<file path="src/rtl/nibble_serial_adder_pkg.sv">
// adder_pkg: shared definitions for the nibble-serial adder.
//   NIB_W   : width of one slice processed per RUN cycle.
//   state_t : controller states (IDLE, RUN, DONE).
package adder_pkg;

  localparam int NIB_W = 4;

  typedef enum logic [1:0] {
    IDLE = 2'd0,
    RUN  = 2'd1,
    DONE = 2'd2
  } state_t;

endpackage

</file>
<file path="src/rtl/nibble_serial_adder_if.sv">
// nibble_serial_adder_if: operand/result bundle for nibble_serial_adder.
//   in_valid/in_ready   : operand handshake (A, B, Cin)
//   out_valid/out_ready : result handshake (Sum)
//   busy                : controller is not IDLE
//
// Handshake rule (both directions): a transfer happens on a rising clk edge
// where valid && ready. The producer holds its payload stable while valid is
// high and ready is low; ready never depends combinationally on valid.
interface nibble_serial_adder_if
  import adder_pkg::*;
#(
  parameter int NIBBLES = 4
) ();

  logic                     in_valid;
  logic                     in_ready;
  logic [NIB_W*NIBBLES-1:0] A;
  logic [NIB_W*NIBBLES-1:0] B;
  logic                     Cin;
  logic                     out_valid;
  logic                     out_ready;
  logic [NIB_W*NIBBLES:0]   Sum;
  logic                     busy;

  modport master (
    output in_valid, A, B, Cin, out_ready,
    input  in_ready, out_valid, Sum, busy
  );

  modport slave (
    input  in_valid, A, B, Cin, out_ready,
    output in_ready, out_valid, Sum, busy
  );

endinterface

</file>
<file path="src/rtl/nibble_serial_adder_nibble_adder.sv">
// nibble_adder: 4-bit combinational ripple-carry adder made of full-adder cells.
//   a, b : 4-bit addends
//   ci   : carry-in
//   s    : 4-bit sum
//   co   : carry-out of bit 3
module nibble_adder
  import adder_pkg::*;
(
  input  logic [NIB_W-1:0] a,
  input  logic [NIB_W-1:0] b,
  input  logic             ci,
  output logic [NIB_W-1:0] s,
  output logic             co
);

  logic [NIB_W:0] carry;

  always_comb begin
    carry    = '0;
    s        = '0;
    carry[0] = ci;
    for (int i = 0; i < NIB_W; i++) begin
      s[i]       = a[i] ^ b[i] ^ carry[i];
      carry[i+1] = (a[i] & b[i]) | (carry[i] & (a[i] ^ b[i]));
    end
  end

  assign co = carry[NIB_W];

endmodule

</file>
<file path="src/rtl/nibble_serial_adder.sv">
// nibble_serial_adder: adds two NIBBLES*4-bit unsigned operands plus a
// carry-in, one nibble per clock, reusing a single nibble_adder.
//   clk   : rising-edge clock
//   rst   : asynchronous active-high reset
//   bus   : slave side of nibble_serial_adder_if (operands, result, busy)
//   state : controller state, exported for observation
// Latency is NIBBLES cycles from the accept edge to out_valid; one operation
// is in flight at a time and operands offered outside IDLE are ignored.
module nibble_serial_adder
  import adder_pkg::*;
#(
  parameter int NIBBLES = 4
) (
  input  logic                        clk,
  input  logic                        rst,
  nibble_serial_adder_if.slave        bus,
  output state_t                      state
);

  localparam int OP_W  = NIB_W * NIBBLES;
  localparam int SUM_W = OP_W + 1;
  localparam int CNT_W = $clog2(NIBBLES);

  state_t            next_state;
  logic [OP_W-1:0]   a_reg;
  logic [OP_W-1:0]   b_reg;
  logic [SUM_W-1:0]  sum_reg;
  logic [CNT_W-1:0]  cnt;
  logic              c;
  logic              last;
  logic [31:0]       base;
  logic [NIB_W-1:0]  nib_s;
  logic              nib_co;

  assign last = (cnt == CNT_W'(NIBBLES - 1));
  // Bit offset of the nibble currently being processed.
  assign base = 32'(cnt) * 32'(NIB_W);

  nibble_adder u_nibble_adder (
    .a  (a_reg[base +: NIB_W]),
    .b  (b_reg[base +: NIB_W]),
    .ci (c),
    .s  (nib_s),
    .co (nib_co)
  );

  // State register.
  always_ff @(posedge clk or posedge rst) begin
    if (rst) state <= IDLE;
    else     state <= next_state;
  end

  // Next-state logic.
  always_comb begin
    next_state = state;
    case (state)
      IDLE:    if (bus.in_valid)  next_state = RUN;
      RUN:     if (last)          next_state = DONE;
      DONE:    if (bus.out_ready) next_state = IDLE;
      default: next_state = IDLE;
    endcase
  end

  // Datapath: operand capture, per-nibble accumulation, final carry.
  always_ff @(posedge clk or posedge rst) begin
    if (rst) begin
      a_reg   <= '0;
      b_reg   <= '0;
      sum_reg <= '0;
      cnt     <= '0;
      c       <= 1'b0;
    end else begin
      case (state)
        IDLE: begin
          if (bus.in_valid) begin
            a_reg   <= bus.A;
            b_reg   <= bus.B;
            c       <= bus.Cin;
            cnt     <= '0;
            sum_reg <= '0;
          end
        end
        RUN: begin
          sum_reg[base +: NIB_W] <= nib_s;
          c                      <= nib_co;
          // cnt parks at NIBBLES-1 on the last slice so it never overruns.
          if (last) sum_reg[SUM_W-1] <= nib_co;
          else      cnt              <= cnt + 1'b1;
        end
        default: begin
        end
      endcase
    end
  end

  assign bus.in_ready  = (state == IDLE);
  assign bus.out_valid = (state == DONE);
  assign bus.busy      = (state != IDLE);
  assign bus.Sum       = sum_reg;

endmodule

</file>
<file path="src/flat_wrapper.sv">
// flat-port wrapper written by rule: the top's interface ports become plain ports
module nibble_serial_adder_flat import adder_pkg::*;
#(
  parameter int NIBBLES = 4
)
  (clk, rst, state, bus_in_valid, bus_A, bus_B, bus_Cin, bus_out_ready, bus_in_ready, bus_out_valid, bus_Sum, bus_busy);
  nibble_serial_adder_if #(.NIBBLES(NIBBLES)) bus_i ();
  input  logic clk;
  input  logic rst;
  output state_t state;
  input wire logic [$bits(bus_i.in_valid)-1:0] bus_in_valid;
  input wire logic [$bits(bus_i.A)-1:0] bus_A;
  input wire logic [$bits(bus_i.B)-1:0] bus_B;
  input wire logic [$bits(bus_i.Cin)-1:0] bus_Cin;
  input wire logic [$bits(bus_i.out_ready)-1:0] bus_out_ready;
  output wire logic [$bits(bus_i.in_ready)-1:0] bus_in_ready;
  output wire logic [$bits(bus_i.out_valid)-1:0] bus_out_valid;
  output wire logic [$bits(bus_i.Sum)-1:0] bus_Sum;
  output wire logic [$bits(bus_i.busy)-1:0] bus_busy;
  assign bus_i.in_valid = bus_in_valid;
  assign bus_i.A = bus_A;
  assign bus_i.B = bus_B;
  assign bus_i.Cin = bus_Cin;
  assign bus_i.out_ready = bus_out_ready;
  assign bus_in_ready = bus_i.in_ready;
  assign bus_out_valid = bus_i.out_valid;
  assign bus_Sum = bus_i.Sum;
  assign bus_busy = bus_i.busy;
  nibble_serial_adder #(.NIBBLES(NIBBLES)) u_core (.clk(clk), .rst(rst), .bus(bus_i), .state(state));
endmodule
</file>
<file path="config.mk">
export PLATFORM = asap7
export DESIGN_NAME = nibble_serial_adder_flat
export DESIGN_NICKNAME = d
export VERILOG_FILES = /design/src/rtl/nibble_serial_adder_pkg.sv /design/src/rtl/nibble_serial_adder_if.sv /design/src/rtl/nibble_serial_adder_nibble_adder.sv /design/src/rtl/nibble_serial_adder.sv /design/src/flat_wrapper.sv
export SDC_FILE = /design/constraint.sdc
export NUM_CORES = 1
export LEC_CHECK = 0
export BUFFER_PORTS_ARGS = -buffer_cell BUFx2_ASAP7_75t_R
export CAP_MARGIN = 10
export CORE_ASPECT_RATIO = 1.5
export CORE_MARGIN = 1
export CORE_UTILIZATION = 50
export CORNER = BC
export CTS_CLUSTER_DIAMETER = 5
export DETAILED_ROUTE_END_ITERATION = 6
export PLACE_DENSITY = 0.74
export SETUP_SLACK_MARGIN = 40.0
export SYNTH_ARGS = -nofsm -noshare
export SYNTH_HDL_FRONTEND = slang
export SYNTH_SLANG_ARGS = --single-unit
</file>
<file path="constraint.sdc">
# times in ps, capacitances in fF
create_clock -name clk -period 540 [get_ports clk]
set_input_delay 0 -clock clk [delete_from_list [all_inputs] [get_ports clk]]
set_output_delay 0 -clock clk [all_outputs]
set_load 1 [all_outputs]
</file>
<file path="asap7_excerpts/config.mk">
# From asap7/config.mk (excerpt)
# The design's config.mk overrides what is set with ?=.
export DONT_USE_CELLS          = *x1p*_ASAP7* *xp*_ASAP7*
export DONT_USE_CELLS          += SDF* ICG*
export PLACE_DENSITY ?= 0.60
export MIN_ROUTING_LAYER       ?= M2
export MIN_CLK_ROUTING_LAYER   ?= M4
export MAX_ROUTING_LAYER       ?= M7
</file>
<file path="asap7_excerpts/tech.lef">
# From asap7/lef/asap7_tech_1x_201209.lef (excerpt)
LAYER M2
  TYPE ROUTING ;
  DIRECTION HORIZONTAL ;
  WIDTH 0.018 ;
  PITCH 0.045 0.036 ;
END M2
LAYER M3
  TYPE ROUTING ;
  DIRECTION VERTICAL ;
  PITCH 0.036 ;
  WIDTH 0.018 ;
END M3
LAYER M4
  TYPE ROUTING ;
  DIRECTION HORIZONTAL ;
  PITCH 0.048 ;
  WIDTH 0.024 ;
END M4
LAYER M5
  TYPE ROUTING ;
  DIRECTION VERTICAL ;
  PITCH 0.048 ;
  WIDTH 0.024 ;
END M5
LAYER M6
  TYPE ROUTING ;
  DIRECTION HORIZONTAL ;
  PITCH 0.064 ;
  WIDTH 0.032 ;
END M6
LAYER M7
  TYPE ROUTING ;
  DIRECTION VERTICAL ;
  PITCH 0.064 ;
  WIDTH 0.032 ;
  TYPE ROUTING ;
  DIRECTION VERTICAL ;
END M7
# From asap7/lef/asap7sc7p5t_28_R_1x_220121a.lef (excerpt)
SITE asap7sc7p5t
  CLASS CORE ;
  SIZE 0.054 BY 0.270 ;
END asap7sc7p5t
</file>
<file path="asap7_excerpts/setRC.tcl">
# From asap7/setRC.tcl (excerpt)
# kohm/um and fF/um, for estimates until the routed wires are extracted.
set_layer_rc -layer M2 -resistance 4.62311E-02 -capacitance 1.84542E-01
set_layer_rc -layer M3 -resistance 3.63251E-02 -capacitance 1.53955E-01
set_layer_rc -layer M4 -resistance 2.03083E-02 -capacitance 1.89434E-01
set_layer_rc -layer M5 -resistance 1.93005E-02 -capacitance 1.71593E-01
set_layer_rc -layer M6 -resistance 1.18619E-02 -capacitance 1.76146E-01
set_layer_rc -layer M7 -resistance 1.25311E-02 -capacitance 1.47030E-01
set_wire_rc -signal -resistance 3.23151E-02 -capacitance 1.73323E-01
set_wire_rc -clock -resistance 5.13971E-02 -capacitance 1.44549E-01
</file>
<file path="asap7_excerpts/cells.lib">
/* An excerpt, not the whole library; the values are those that the flow read. It holds, for a
   selection of cell families, the type with the most instances after synthesis (run 1). Some cells
   of the worst setup path after synthesis (run 1) are included. Some of that path's arcs have their
   delay table, with only the index points near the path's slews and loads. Where several tables fit
   an arc's edges, the slowest sets its delay; tables that set no delay on this path are left out.
   Units and nominal conditions, the same in each file, are given once. Other cells, attributes and
   tables are omitted. */
/* asap7/lib/NLDM/asap7sc7p5t_INVBUF_RVT_FF_nldm_220122.lib.gz */
library (asap7sc7p5t_INVBUF_RVT_FF_nldm_211120) {
  delay_model : table_lookup;
  capacitive_load_unit (1,ff);
  leakage_power_unit : "1pW";
  time_unit : "1ps";
  voltage_unit : "1V";
  input_threshold_pct_fall : 50;
  input_threshold_pct_rise : 50;
  nom_temperature : 0;
  nom_voltage : 0.77;
  output_threshold_pct_fall : 50;
  output_threshold_pct_rise : 50;
  slew_lower_threshold_pct_fall : 10;
  slew_lower_threshold_pct_rise : 10;
  slew_upper_threshold_pct_fall : 90;
  slew_upper_threshold_pct_rise : 90;
  operating_conditions (PVT_0P77V_0C) {
    process : 1;
    temperature : 0;
    voltage : 0.77;
  }
  lu_table_template (delay_template_7x7_x1) {
    variable_1 : input_net_transition;
    variable_2 : total_output_net_capacitance;
  }
  cell (INVx1_ASAP7_75t_R) {
    area : 0.04374;
    pin (Y) {
      direction : output;
      function : "!A";
      max_capacitance : 46.08;
      timing () {
        related_pin : "A";
        timing_sense : negative_unate;
        timing_type : combinational;
        cell_fall (delay_template_7x7_x1) {
          index_1 ("20, 40");
          index_2 ("1.44, 2.88");
          values ( \
            "10.1602, 14.3589", \
            "13.0167, 18.6943" \
          );
        }
      }
    }
    pin (A) {
      direction : input;
      capacitance : 0.683716;
    }
  }
}
/* asap7/lib/NLDM/asap7sc7p5t_OA_RVT_FF_nldm_211120.lib.gz */
library (asap7sc7p5t_OA_RVT_FF_nldm_211120) {
  lu_table_template (delay_template_7x7_x1) {
    variable_1 : input_net_transition;
    variable_2 : total_output_net_capacitance;
  }
  cell (OA211x2_ASAP7_75t_R) {
    area : 0.11664;
    pin (Y) {
      direction : output;
      function : "(A1 * B * C) + (A2 * B * C)";
      max_capacitance : 92.16;
      timing () {
        related_pin : "B";
        timing_sense : positive_unate;
        timing_type : combinational;
        when : "(A1 * A2 * C)";
        cell_fall (delay_template_7x7_x1) {
          index_1 ("5, 10");
          index_2 ("1.44, 2.88");
          values ( \
            "25.5709, 28.4498", \
            "27.1545, 30.0301" \
          );
        }
      }
    }
    pin (A1) {
      direction : input;
      capacitance : 0.541166;
    }
    pin (A2) {
      direction : input;
      capacitance : 0.570419;
    }
    pin (B) {
      direction : input;
      capacitance : 0.437017;
    }
    pin (C) {
      direction : input;
      capacitance : 0.447261;
    }
  }
  cell (OA21x2_ASAP7_75t_R) {
    area : 0.10206;
    leakage_power () {
      value : 118.393;
    }
    pin (Y) {
      direction : output;
      function : "(A1 * B) + (A2 * B)";
      max_capacitance : 92.16;
    }
    pin (A1) {
      direction : input;
      capacitance : 0.618357;
    }
    pin (A2) {
      direction : input;
      capacitance : 0.64849;
    }
    pin (B) {
      direction : input;
      capacitance : 0.636321;
    }
  }
}
/* asap7/lib/NLDM/asap7sc7p5t_SIMPLE_RVT_FF_nldm_211120.lib.gz */
library (asap7sc7p5t_SIMPLE_RVT_FF_nldm_250407) {
  lu_table_template (delay_template_7x7) {
    variable_1 : input_net_transition;
    variable_2 : total_output_net_capacitance;
  }
  cell (NAND2x1_ASAP7_75t_R) {
    area : 0.08748;
    cell_leakage_power : 73.0228;
    leakage_power () {
      value : 73.0228;
    }
    pin (Y) {
      direction : output;
      function : "(!A) + (!B)";
      max_capacitance : 46.08;
      timing () {
        related_pin : "A";
        timing_sense : negative_unate;
        timing_type : combinational;
        cell_fall (delay_template_7x7) {
          index_1 ("5, 10, 20, 40");
          index_2 ("0.72, 1.44");
          values ( \
            "5.66927, 7.16922", \
            "6.52672, 8.19198", \
            "7.63134, 9.55224", \
            "8.94421, 11.3913" \
          );
        }
      }
    }
    pin (A) {
      direction : input;
      capacitance : 1.07898;
    }
    pin (B) {
      direction : input;
      capacitance : 1.08055;
    }
  }
  cell (OR5x1_ASAP7_75t_R) {
    area : 0.11664;
    pin (Y) {
      direction : output;
      function : "(A) + (B) + (C) + (D) + (E)";
      max_capacitance : 46.08;
      timing () {
        related_pin : "E";
        timing_sense : positive_unate;
        timing_type : combinational;
        cell_fall (delay_template_7x7) {
          index_1 ("40, 80");
          index_2 ("0.72, 1.44");
          values ( \
            "36.176, 39.3605", \
            "39.1863, 42.4702" \
          );
        }
      }
    }
    pin (A) {
      direction : input;
      capacitance : 0.56734;
    }
    pin (B) {
      direction : input;
      capacitance : 0.522478;
    }
    pin (C) {
      direction : input;
      capacitance : 0.520474;
    }
    pin (D) {
      direction : input;
      capacitance : 0.52088;
    }
    pin (E) {
      direction : input;
      capacitance : 0.561649;
    }
  }
}
/* asap7/lib/NLDM/asap7sc7p5t_SEQ_RVT_FF_nldm_220123.lib */
library (asap7sc7p5t_SEQ_RVT_FF_nldm_220123) {
  lu_table_template (delay_template_7x7) {
    variable_1 : input_net_transition;
    variable_2 : total_output_net_capacitance;
  }
  cell (DFFASRHQNx1_ASAP7_75t_R) {
    area : 0.37908;
    leakage_power () {
      value : 190.671;
    }
    pin (QN) {
      direction : output;
      function : "IQN";
      max_capacitance : 46.08;
      timing () {
        related_pin : "CLK";
        timing_sense : non_unate;
        timing_type : rising_edge;
        cell_rise (delay_template_7x7) {
          index_1 ("5, 10");
          index_2 ("0.72, 1.44, 2.88");
          values ( \
            "36.9439, 40.4758, 46.3054", \
            "38.459, 42.001, 47.8334" \
          );
        }
      }
    }
    pin (CLK) {
      direction : input;
      capacitance : 0.503152;
    }
    pin (D) {
      direction : input;
      capacitance : 0.623429;
    }
    pin (RESETN) {
      direction : input;
      capacitance : 0.802909;
    }
    pin (SETN) {
      direction : input;
      capacitance : 1.16446;
    }
    ff (IQN,IQNN) {
      clear : "!SETN";
      clocked_on : "CLK";
      next_state : "!D";
      preset : "!RESETN";
    }
  }
}
</file>
; Word level (Yosys, flattened, before mapping)
; Cells that the tools add are included.
[op_classes]
n_reduce_logical = 7
n_eq_ne = 7
n_bitwise = 20
shifts = 4
muxes = 13
addsub = 2
[ops]
columns = cell, count
row1 = negator 4 -> 34 bit, 1
row2 = case mux 17 bit (2 select lines), 1
row3 = variable shift 4 x 34 -> 17 bit (first input constant), 1
row4 = variable part select 4 x 34 -> 17 bit, 1
row5 = variable part select 16 x 5 -> 4 bit, 2
row6 = bitwise mux 17 bit, 1
row7 = 2-to-1 mux 17 bit, 1
row8 = 2-to-1 mux 2 bit, 5
row9 = AND 1 bit, 8
row10 = XOR 1 bit, 8
row11 = != test 2 bit (second input constant), 3
row12 = case mux 2 bit (3 select lines), 1
row13 = AND reduction 3 bit, 2
row14 = == test 2 bit (second input constant), 2
row15 = bitwise OR 1 bit, 4
row16 = case mux 2 bit (2 select lines), 1
row17 = AND reduction 2 bit, 2
row18 = nonzero test 2 bit, 2
row19 = adder 2 x 1 -> 2 bit (second input constant), 1
row20 = == test 2 x 1 -> 1 bit (second input constant), 1
row21 = zero test 2 bit, 1
row22 = 2-to-1 mux 1 bit, 2
row23 = != test 2 x 1 -> 1 bit (second input constant), 1
row24 = case mux 1 bit (2 select lines), 1
[totals]
reg_bits = 54
input_bits = 37
elab_cells = 59
out_inout_bits = 22

; Logic depth before layout (Yosys ltp)
; Gate-level depths: netlist (run 1).
[logic_depth]
depth_word = 13
ltp_mapped = 13
mapped_depth_nobuf = 11

; Cells and area by module
; A second synthesis (run 1) with hierarchy kept.
[unflattened]
hier_cells = 280
hier_area_um2 = 41.786
[by_module_without_submodules]
columns = mod, area_each_um2, instances, cells_each, seq_area_each_um2
row1 = nibble_serial_adder, 40.387, 1, 268, 20.470
row2 = nibble_adder, 1.400, 1, 12, 0.000

; Least setup slack after synthesis (run 1)
; No wires, ideal clock.
[synth_timing]
path_type = register to register
from = reg u_core.cnt[1]
to = reg u_core.sum_reg[11], in the netlist u_core.bus.Sum[11]
setup_slack_ps = 216.8
path_buffers = 2
t_arrival_ps = 307.9
synth_period_minus_slack_ps = 323.2
t_required_ps = 524.7
stages_incl_launch_ff = 14
setup_ps = 15.3
cell_sequence = DFFASRHQNx1 -> BUFx6f -> BUFx6f -> NAND2x1 -> OA211x2 -> NOR2x1 -> FAx1 -> FAx1 -> INVx1 -> FAx1 -> INVx1 -> FAx1 -> OR5x1 -> OAI21x1
[synth_via]
elab_chain_len = 12
word_cells_on_any_way = 24
cone_classes = 1 x add/sub / 4 x shift / 2 x mux / 17 x bitwise
[synth_lines]
columns = item, line_no
row1 = start: declaration, nibble_serial_adder.sv:28  ; logic [CNT_W-1:0] cnt;
row2 = start signal: assignment, nibble_serial_adder.sv:88  ; else cnt <= cnt + 1'b1;
row3 = "variable part select 16 x 5 -> 4 bit, on equally long branches", "nibble_serial_adder.sv:40, nibble_serial_adder.sv:41"
row4 = XOR 1 bit, "nibble_serial_adder_nibble_adder.sv:23, nibble_serial_adder_nibble_adder.sv:24"
row5 = AND 1 bit, nibble_serial_adder_nibble_adder.sv:24  ; carry[i+1] = (a[i] & b[i]) | (carry[i] & (a[i] ^ b[i]));
row6 = bitwise OR 1 bit, nibble_serial_adder_nibble_adder.sv:24
row7 = AND 1 bit, nibble_serial_adder_nibble_adder.sv:24
row8 = bitwise OR 1 bit, nibble_serial_adder_nibble_adder.sv:24
row9 = AND 1 bit, nibble_serial_adder_nibble_adder.sv:24
row10 = bitwise OR 1 bit, nibble_serial_adder_nibble_adder.sv:24
row11 = XOR 1 bit, nibble_serial_adder_nibble_adder.sv:23  ; s[i] = a[i] ^ b[i] ^ carry[i];
row12 = variable part select 4 x 34 -> 17 bit, nibble_serial_adder.sv:84  ; sum_reg[base +: NIB_W] <= nib_s;
row13 = bitwise mux 17 bit *, nibble_serial_adder.sv:84
row14 = case mux 17 bit (2 select lines) *, nibble_serial_adder.sv:73  ; case (state)
row15 = end signal: indexed assignment, nibble_serial_adder.sv:84
row16 = end signal: indexed assignment, nibble_serial_adder.sv:87  ; if (last) sum_reg[SUM_W-1] <= nib_co;
row17 = end: declaration, nibble_serial_adder.sv:27  ; logic [SUM_W-1:0] sum_reg;
; Mark *: on every way between the ends. The rest lies on a longest branch, timed or not.
; A chain may end at the register's enable or synchronous reset.

; Worst setup path in the final report (run 1)
[layout_timing]
from = reg u_core.cnt[1]
to = reg u_core.sum_reg[7], in the netlist u_core.bus.Sum[7]
; The elaborated chain is that of the path after synthesis.

; Cells and area after synthesis (run 1), for the excerpt's cell types
[synth_cells_by_type]
columns = cell, count, total_area_um2
row1 = DFFASRHQNx1, 54, 20.470
row2 = NAND2x1, 40, 3.499
row3 = OA21x2, 35, 3.572
row4 = INVx1, 35, 1.531
row5 = OA211x2, 10, 1.166
row6 = OR5x1, 8, 0.933
row7 = other types (28), 97, 11.620
row8 = total, 279, 42.792

; Cell delays on the worst setup path before layout (run 1)
; No wires, ideal clock.
[synth_launch]
path_type = register to register
launch_clock_arrival_ps = 0.0
[synth_arcs]
columns = cell, arc, edges, input_transition_ps, fanout, load_cap_fF, arc_delay_ps
row1 = DFFASRHQNx1, CLK->QN, rise->rise, 0.0, 1, 1.33, 38.4
row2 = BUFx6f, A->Y, rise->rise, 17.7, 8, 7.28, 17.2
row3 = BUFx6f, A->Y, rise->rise, 10.9, 10, 8.22, 15.9
row4 = NAND2x1, A->Y, rise->fall, 11.6, 1, 0.43, 6.0
row5 = OA211x2, B->Y, fall->fall, 8.5, 1, 1.09, 26.0
row6 = NOR2x1, A->Y, fall->rise, 10.4, 1, 2.24, 12.2
row7 = FAx1, B->CON, rise->fall, 17.0, 1, 1.65, 19.5
row8 = FAx1, CI->CON, fall->rise, 28.6, 1, 0.68, 19.9
row9 = INVx1, A->Y, rise->fall, 29.1, 1, 1.65, 12.2
row10 = FAx1, CI->CON, fall->rise, 14.9, 1, 0.68, 16.2
row11 = INVx1, A->Y, rise->fall, 25.8, 1, 2.04, 12.9
row12 = FAx1, A->SN, fall->fall, 15.9, 4, 3.52, 64.6
row13 = OR5x1, E->Y, fall->fall, 54.9, 1, 1.38, 40.2
row14 = OAI21x1, B->Y, fall->rise, 15.4, 1, 0.62, 6.5
[synth_path_end]
t_arrival_ps = 307.9
t_required_ps = 524.7
setup_slack_ps = 216.8

==> flow_metrics.env, run 1 <==
export IMPL_status="complete, but fails checks"
export IMPL_violations="hold timing"
export IMPL_num_vias=3103
export IMPL_synth_cells=279
export IMPL_fmax_mhz=2610
export IMPL_worstReg2RegStart="u_core.cnt[1]"
export IMPL_cap_violations=0
export IMPL_largest_reg_flops=17
export IMPL_final_cells=553
export IMPL_area_delta_synth_final_pct=33.0
export IMPL_fin_nets=511
export IMPL_r2r_setup_slack_ps=156
export IMPL_die_x_um=9.55
export IMPL_arrival_ps=416
export IMPL_wl_m3_um=445
export IMPL_ys_ff_latch=54
export IMPL_fin_total_pwr_mw=0.997
export IMPL_rows=41
export IMPL_routed_wl_um=816
export IMPL_cts_tree="built"
export IMPL_synthArstFlopShare=1.00
export IMPL_cts_sinks=54
export IMPL_synthTopCellsByArea="DFFASRHQNx1 (48%), OA21x2 (8.3%), NAND2x1 (8.2%), INVx1 (3.6%), OAI21x1 (3.3%)"
export IMPL_fillers=443
export IMPL_period_share=0.710
export IMPL_synth_top_area_frac=0.478
export IMPL_drv_slew=0
export IMPL_p_leak_nw=27.3
export IMPL_worst_pin_slew_ps=254
export IMPL_overflow=0
export IMPL_first_global_vias=3021
export IMPL_cts_max_path_buffers=2
export IMPL_syn_avg_cell_area_sq_um=0.153
export IMPL_m4WireLength_um=63
export IMPL_first_pass_iters=4
export IMPL_synth_ff_type="DFFASRHQNx1"
export IMPL_reg2reg_to="u_core.bus.Sum[7]"
export IMPL_fin_area_sq_um=56.9
export IMPL_start_util=0.515
export IMPL_die_area_sq_um=127
export IMPL_setup_slack_ps=156
export IMPL_fin_crit_ps=384
export IMPL_required_ps=573
export IMPL_avgRoutedWirePerCell_um=1.48
export IMPL_routed_via_density=5.61
export IMPL_crit_family="adder cells"
export IMPL_drc_errors=0
export IMPL_setup_viol=0
export IMPL_ir_drop_v=0.00446
export IMPL_setup_tns_ps=0
export IMPL_synthTopCellsByCount="DFFASRHQNx1 (54), NAND2x1 (40), INVx1 (35), OA21x2 (35), OR2x2 (16)"
export IMPL_io_buffers=58
export IMPL_pin_count=59
export IMPL_drive_gt1_frac=0.503
export IMPL_grtUsageTotal=0.0845
export IMPL_seq_area_frac_synth=0.478
export IMPL_ys_types=34
export IMPL_wirelength_m2_um=267
export IMPL_hold_viol=2
export IMPL_crit_path_end_kind="flip-flop"
export IMPL_slowest_stage="DFFASRHQNx1"
export IMPL_clk_latency_ps=44
export IMPL_holdWs_ps=-2.69
export IMPL_cts_htree_levels=2
export IMPL_post_synth_top_count_cell="DFFASRHQNx1"
export IMPL_slew_headroom=0.205
export IMPL_path_cells="BUFx3 > NAND2x1 > OA211x2 > AO21x1 > FAx1 > INVx1 > FAx1 > INVx1 > FAx1 > OR5x1 > OAI21x1"
export IMPL_rsz0062_at_grt="false"
export IMPL_cp_buffers_inverters=3
export IMPL_slowest_delay_ps=89
export IMPL_crit_type="flip-flop to flip-flop"
export IMPL_post_place_ws_ps=161
export IMPL_crit_path_frequent_cell="FAx1"
export IMPL_gp_congestion=0.550
export IMPL_crit_fanout=20
export IMPL_critPathLaunchType="flip-flop"
export IMPL_hp_class="primary input to asynchronous set/reset pin"
export IMPL_synth_largest_area_cell="DFFASRHQNx1"
export IMPL_skew_ps=2.69
export IMPL_rr_worst_depth=11
export IMPL_netlist_area_sq_um=42.8
export IMPL_dpl_cell_area_sq_um=49.2
export IMPL_die_h_um=13.3
export IMPL_synth_warnings=1
export IMPL_powerDensity_mw_per_mm2=17500
export IMPL_cts_buffers=5
export IMPL_drtAntennaViolNets=0
export IMPL_grt_pass1_wl_mm=1.38
export IMPL_drt_iter0_drc=34
export IMPL_dp_hpwl_um=553
export IMPL_clk_pin_slew_worst_paths_ps=21
export IMPL_diodes=0
export IMPL_coreArea_sq_um=83.1
export IMPL_grt_max_degree=66
export IMPL_root_buffer="BUFx4"
export IMPL_placed_cells=453
layer usage:
metal  track usage  part of all wire  up-vias
M5          0.0334             0.047        0
M3           0.183              0.55      150
M4          0.0270             0.077       38
M2           0.169              0.33     1680
M6               0                 0        0
M7               0                 0        -
M1               -                 -     1235
tightest hold or removal path, stage by stage:
cell   delay (ps)
BUFx2          10
BUFx2          12
INVx1           5
BUFx3          44
kinds of logic after synthesis:
logic type      Yosys count  synth area share
simple gates             82             0.183
compound gates           78             0.211
buf+inv                  60             0.108
flops                    54             0.478
fa+ha+maj                 4            0.0191
other cells               1           0.00102
cell type report:
cell class	count	area, sq um	area share
clock buffers	8	0.991	0.0174
flip-flops and latches	54	20.5	0.360
tie cells	54	2.36	0.0415
inverters	39	1.92	0.0338
multi-input cells	164	17.7	0.310
well taps	82	2.39	0.0420
repair buffers	152	11.1	0.195
how the worst max path moves through the flow:
stage | cells after the start | startpoint | slack [ps] | to
global route | 11 | u_core.cnt[1] | 146 | u_core.bus.Sum[7]
floorplan | 13 | u_core.cnt[1] | 217 | u_core.bus.Sum[11]
CTS | 11 | u_core.cnt[1] | 158 | u_core.bus.Sum[7]
detailed placement | 11 | u_core.cnt[1] | 161 | u_core.bus.Sum[7]
global placement | 11 | u_core.cnt[1] | 165 | u_core.bus.Sum[7]
finish | 11 | u_core.cnt[1] | 156 | u_core.bus.Sum[7]
where the power goes:
group          total, mW  switching (mW)  internal (mW)
Combinational      0.579           0.292          0.288
Sequential         0.327          0.0776          0.249
Clock             0.0912          0.0458         0.0455
Total              0.997           0.415          0.582
repair_timing:
action | 4_1_cts | 5_1_grt
gates resized for setup | 0 | 0
hold buffers | 92 | 0
setup buffers | 0 | 0
hold endpoints to repair | 88 | 0
metrics by stage:
stage          hold WS (ps)   util
2_1_floorplan          4.88      -
3_3_place_gp           16.3  0.592
3_5_place_dp           16.4  0.592
4_1_cts                1.25  0.685
5_1_grt              0.0483  0.685
6_report              -2.69  0.685
cells in the final DEF (no fill, tap or decap), types with 7 or more instances in the layout:
cell type,instances
INVx1,35
OR5x1,8
OA211x2,10
OA21x2,35
BUFx2,151
OAI21x1,12
NAND2x1,40
AO21x1,7
DFFASRHQNx1,54
TIEHIx1,54
OAI22x1,9
OR2x2,16
No activity file was read; power rests on OpenSTA's default activity.
==> inputs of run 2 (changes only) <==
- clock period: 540 -> 390 ps (I/O delays scaled with it)
==> flow_metrics.env, run 2 (synthesis results as in run 1) <==
export IMPL_path_cells="INVx6 > OA211x2 > NOR2x1 > FAx1 > FAx1 > INVx1 > FAx1 > INVx1 > FAx1 > BUFx3 > OR5x1 > OAI21x1"
export IMPL_violations="hold timing"
export IMPL_final_cell_mix="BUFx2 (151), DFFASRHQNx1 (54), TIEHIx1 (54), NAND2x1 (40)"
export IMPL_arrival_ps=364
export IMPL_fin_crit_ps=333
export IMPL_skew_ps=3.62
export IMPL_ir_drop_v=0.00720
export IMPL_slowest_delay_ps=68
export IMPL_worst_pin_slew_ps=148
export IMPL_drt_iter0_drc=87
export IMPL_required_ps=421
export IMPL_hp_class="primary input to asynchronous set/reset pin"
export IMPL_start_util=0.515
export IMPL_slowest_stage="DFFASRHQNx1"
export IMPL_fin_area_sq_um=57.5
export IMPL_cp_buffers_inverters=4
export IMPL_powerDensity_mw_per_mm2=25400
export IMPL_wirelength_m2_um=256
export IMPL_overflow=0
export IMPL_setup_viol=0
export IMPL_dp_hpwl_um=544
export IMPL_use_m2=0.163
export IMPL_rows=41
export IMPL_diodes=0
export IMPL_holdWs_ps=-3.14
export IMPL_clk_latency_ps=45
export IMPL_grt_pass1_wl_mm=1.37
export IMPL_slew_headroom=0.539
export IMPL_fillers=439
export IMPL_cts_tree="built"
export IMPL_m3_usage=0.184
export IMPL_dpl_cell_area_sq_um=49.7
export IMPL_hold_viol=6
export IMPL_cap_violations=0
export IMPL_first_pass_iters=3
export IMPL_grt_max_degree=66
export IMPL_crit_fanout=16
export IMPL_gp_congestion=0.546
export IMPL_drtAntennaViolNets=0
export IMPL_drive_gt1_frac=0.509
export IMPL_crit_path_end_kind="flip-flop"
export IMPL_coreArea_sq_um=83.1
export IMPL_fin_nets=517
export IMPL_area_delta_synth_final_pct=34.5
export IMPL_num_vias=3177
export IMPL_wl_m3_um=448
export IMPL_cts_htree_levels=2
export IMPL_fmax_mhz=3000
export IMPL_ctsResizeCount=0
export IMPL_critPathLaunchType="flip-flop"
export IMPL_period_share=0.854
export IMPL_rsz0062_at_grt="false"
export IMPL_first_global_vias=3031
export IMPL_routed_wl_um=818
export IMPL_routed_via_density=5.68
export IMPL_largest_reg_flops=17
export IMPL_final_util=0.693
export IMPL_io_buffers=58
export IMPL_setup_slack_ps=56.9
export IMPL_m4WireLength_um=78
export IMPL_crit_path_frequent_cell="FAx1"
export IMPL_setup_tns_ps=0
export IMPL_p_leak_nw=27.9
export IMPL_pin_count=59
export IMPL_clk_pin_slew_worst_paths_ps=22
export IMPL_die_h_um=13.3
export IMPL_crit_family="adder cells"
export IMPL_avgRoutedWirePerCell_um=1.46
export IMPL_cts_buffers=5
export IMPL_cts_sinks=54
export IMPL_post_place_ws_ps=42.0
export IMPL_drc_errors=0
export IMPL_grtUsageTotal=0.0839
export IMPL_final_common_cell="BUFx2"
export IMPL_status="complete, but fails checks"
export IMPL_use_m4=0.0319
export IMPL_crit_type="flip-flop to flip-flop"
export IMPL_die_area_sq_um=127
export IMPL_cts_max_path_buffers=2
export IMPL_root_buffer="BUFx4"
export IMPL_drv_slew=0
export IMPL_die_x_um=9.55
export IMPL_grt_busiest_layer="M3"
## run 2: changes by cell type in the layout (fill, tap and decap cells not counted), sizes merged
cell / change
BUF: +6
## run 2: per-layer routing
metal  vias up  part of all wire
M1        1247                 -
M2        1715              0.31
M3         184              0.55
M4          31             0.095
M5           0             0.043
M6           0                 0
M7           -                 0
## run 2: area by class of cell
class                      count  area [sq um]  share of cell area
clock buffer                   8         0.991              0.0172
inverter                      39          1.92              0.0334
multi-input combinational    164          17.7               0.307
sequential                    54          20.5               0.356
tap                           82          2.39              0.0416
tie                           54          2.36              0.0410
timing repair buffer         158          11.8               0.204
## run 2: worst register-to-register path, stage by stage, from the launching register on
cell         delay, ps
DFFASRHQNx1         68
INVx6               17
OA211x2             33
NOR2x1              12
FAx1                21
FAx1                22
INVx1               13
FAx1                17
INVx1               14
FAx1                41
BUFx3               18
OR5x1               36
OAI21x1              8
## run 2: timing repair
item	in CTS	in global routing
hold buffers	92	0
endpoints found under the hold margin	88	0
setup buffers	2	0
endpoints found under the setup margin	1	0
## run 2: power by group
group          switching [mW]  internal [mW]
Combinational           0.441          0.462
Sequential             0.0904          0.345
Clock                  0.0635         0.0630
## run 2: worst paths after layout
kind,start,endpoint,slack [ps],cells past startpoint
min in group clk,bus_A[13],u_core.a_reg[13],1,5
max,u_core.cnt[0],u_core.bus.Sum[7],57,12
min reg2reg,u_core.bus.Sum[14],u_core.bus.Sum[14],39,1
min,rst,u_core.bus.Sum[8],-3,4
max reg2reg,u_core.cnt[0],u_core.bus.Sum[7],57,12
max in group asynchronous,rst,u_core.b_reg[1],361,4
## run 2: per-stage QoR
step | cells | power (mW)
finish | 559 | 1.46
global route | 559 | 1.51
CTS | 559 | 1.46
detailed placement | 457 | 1.23
global placement | 457 | 1.22
floorplan | 332 | 1.14
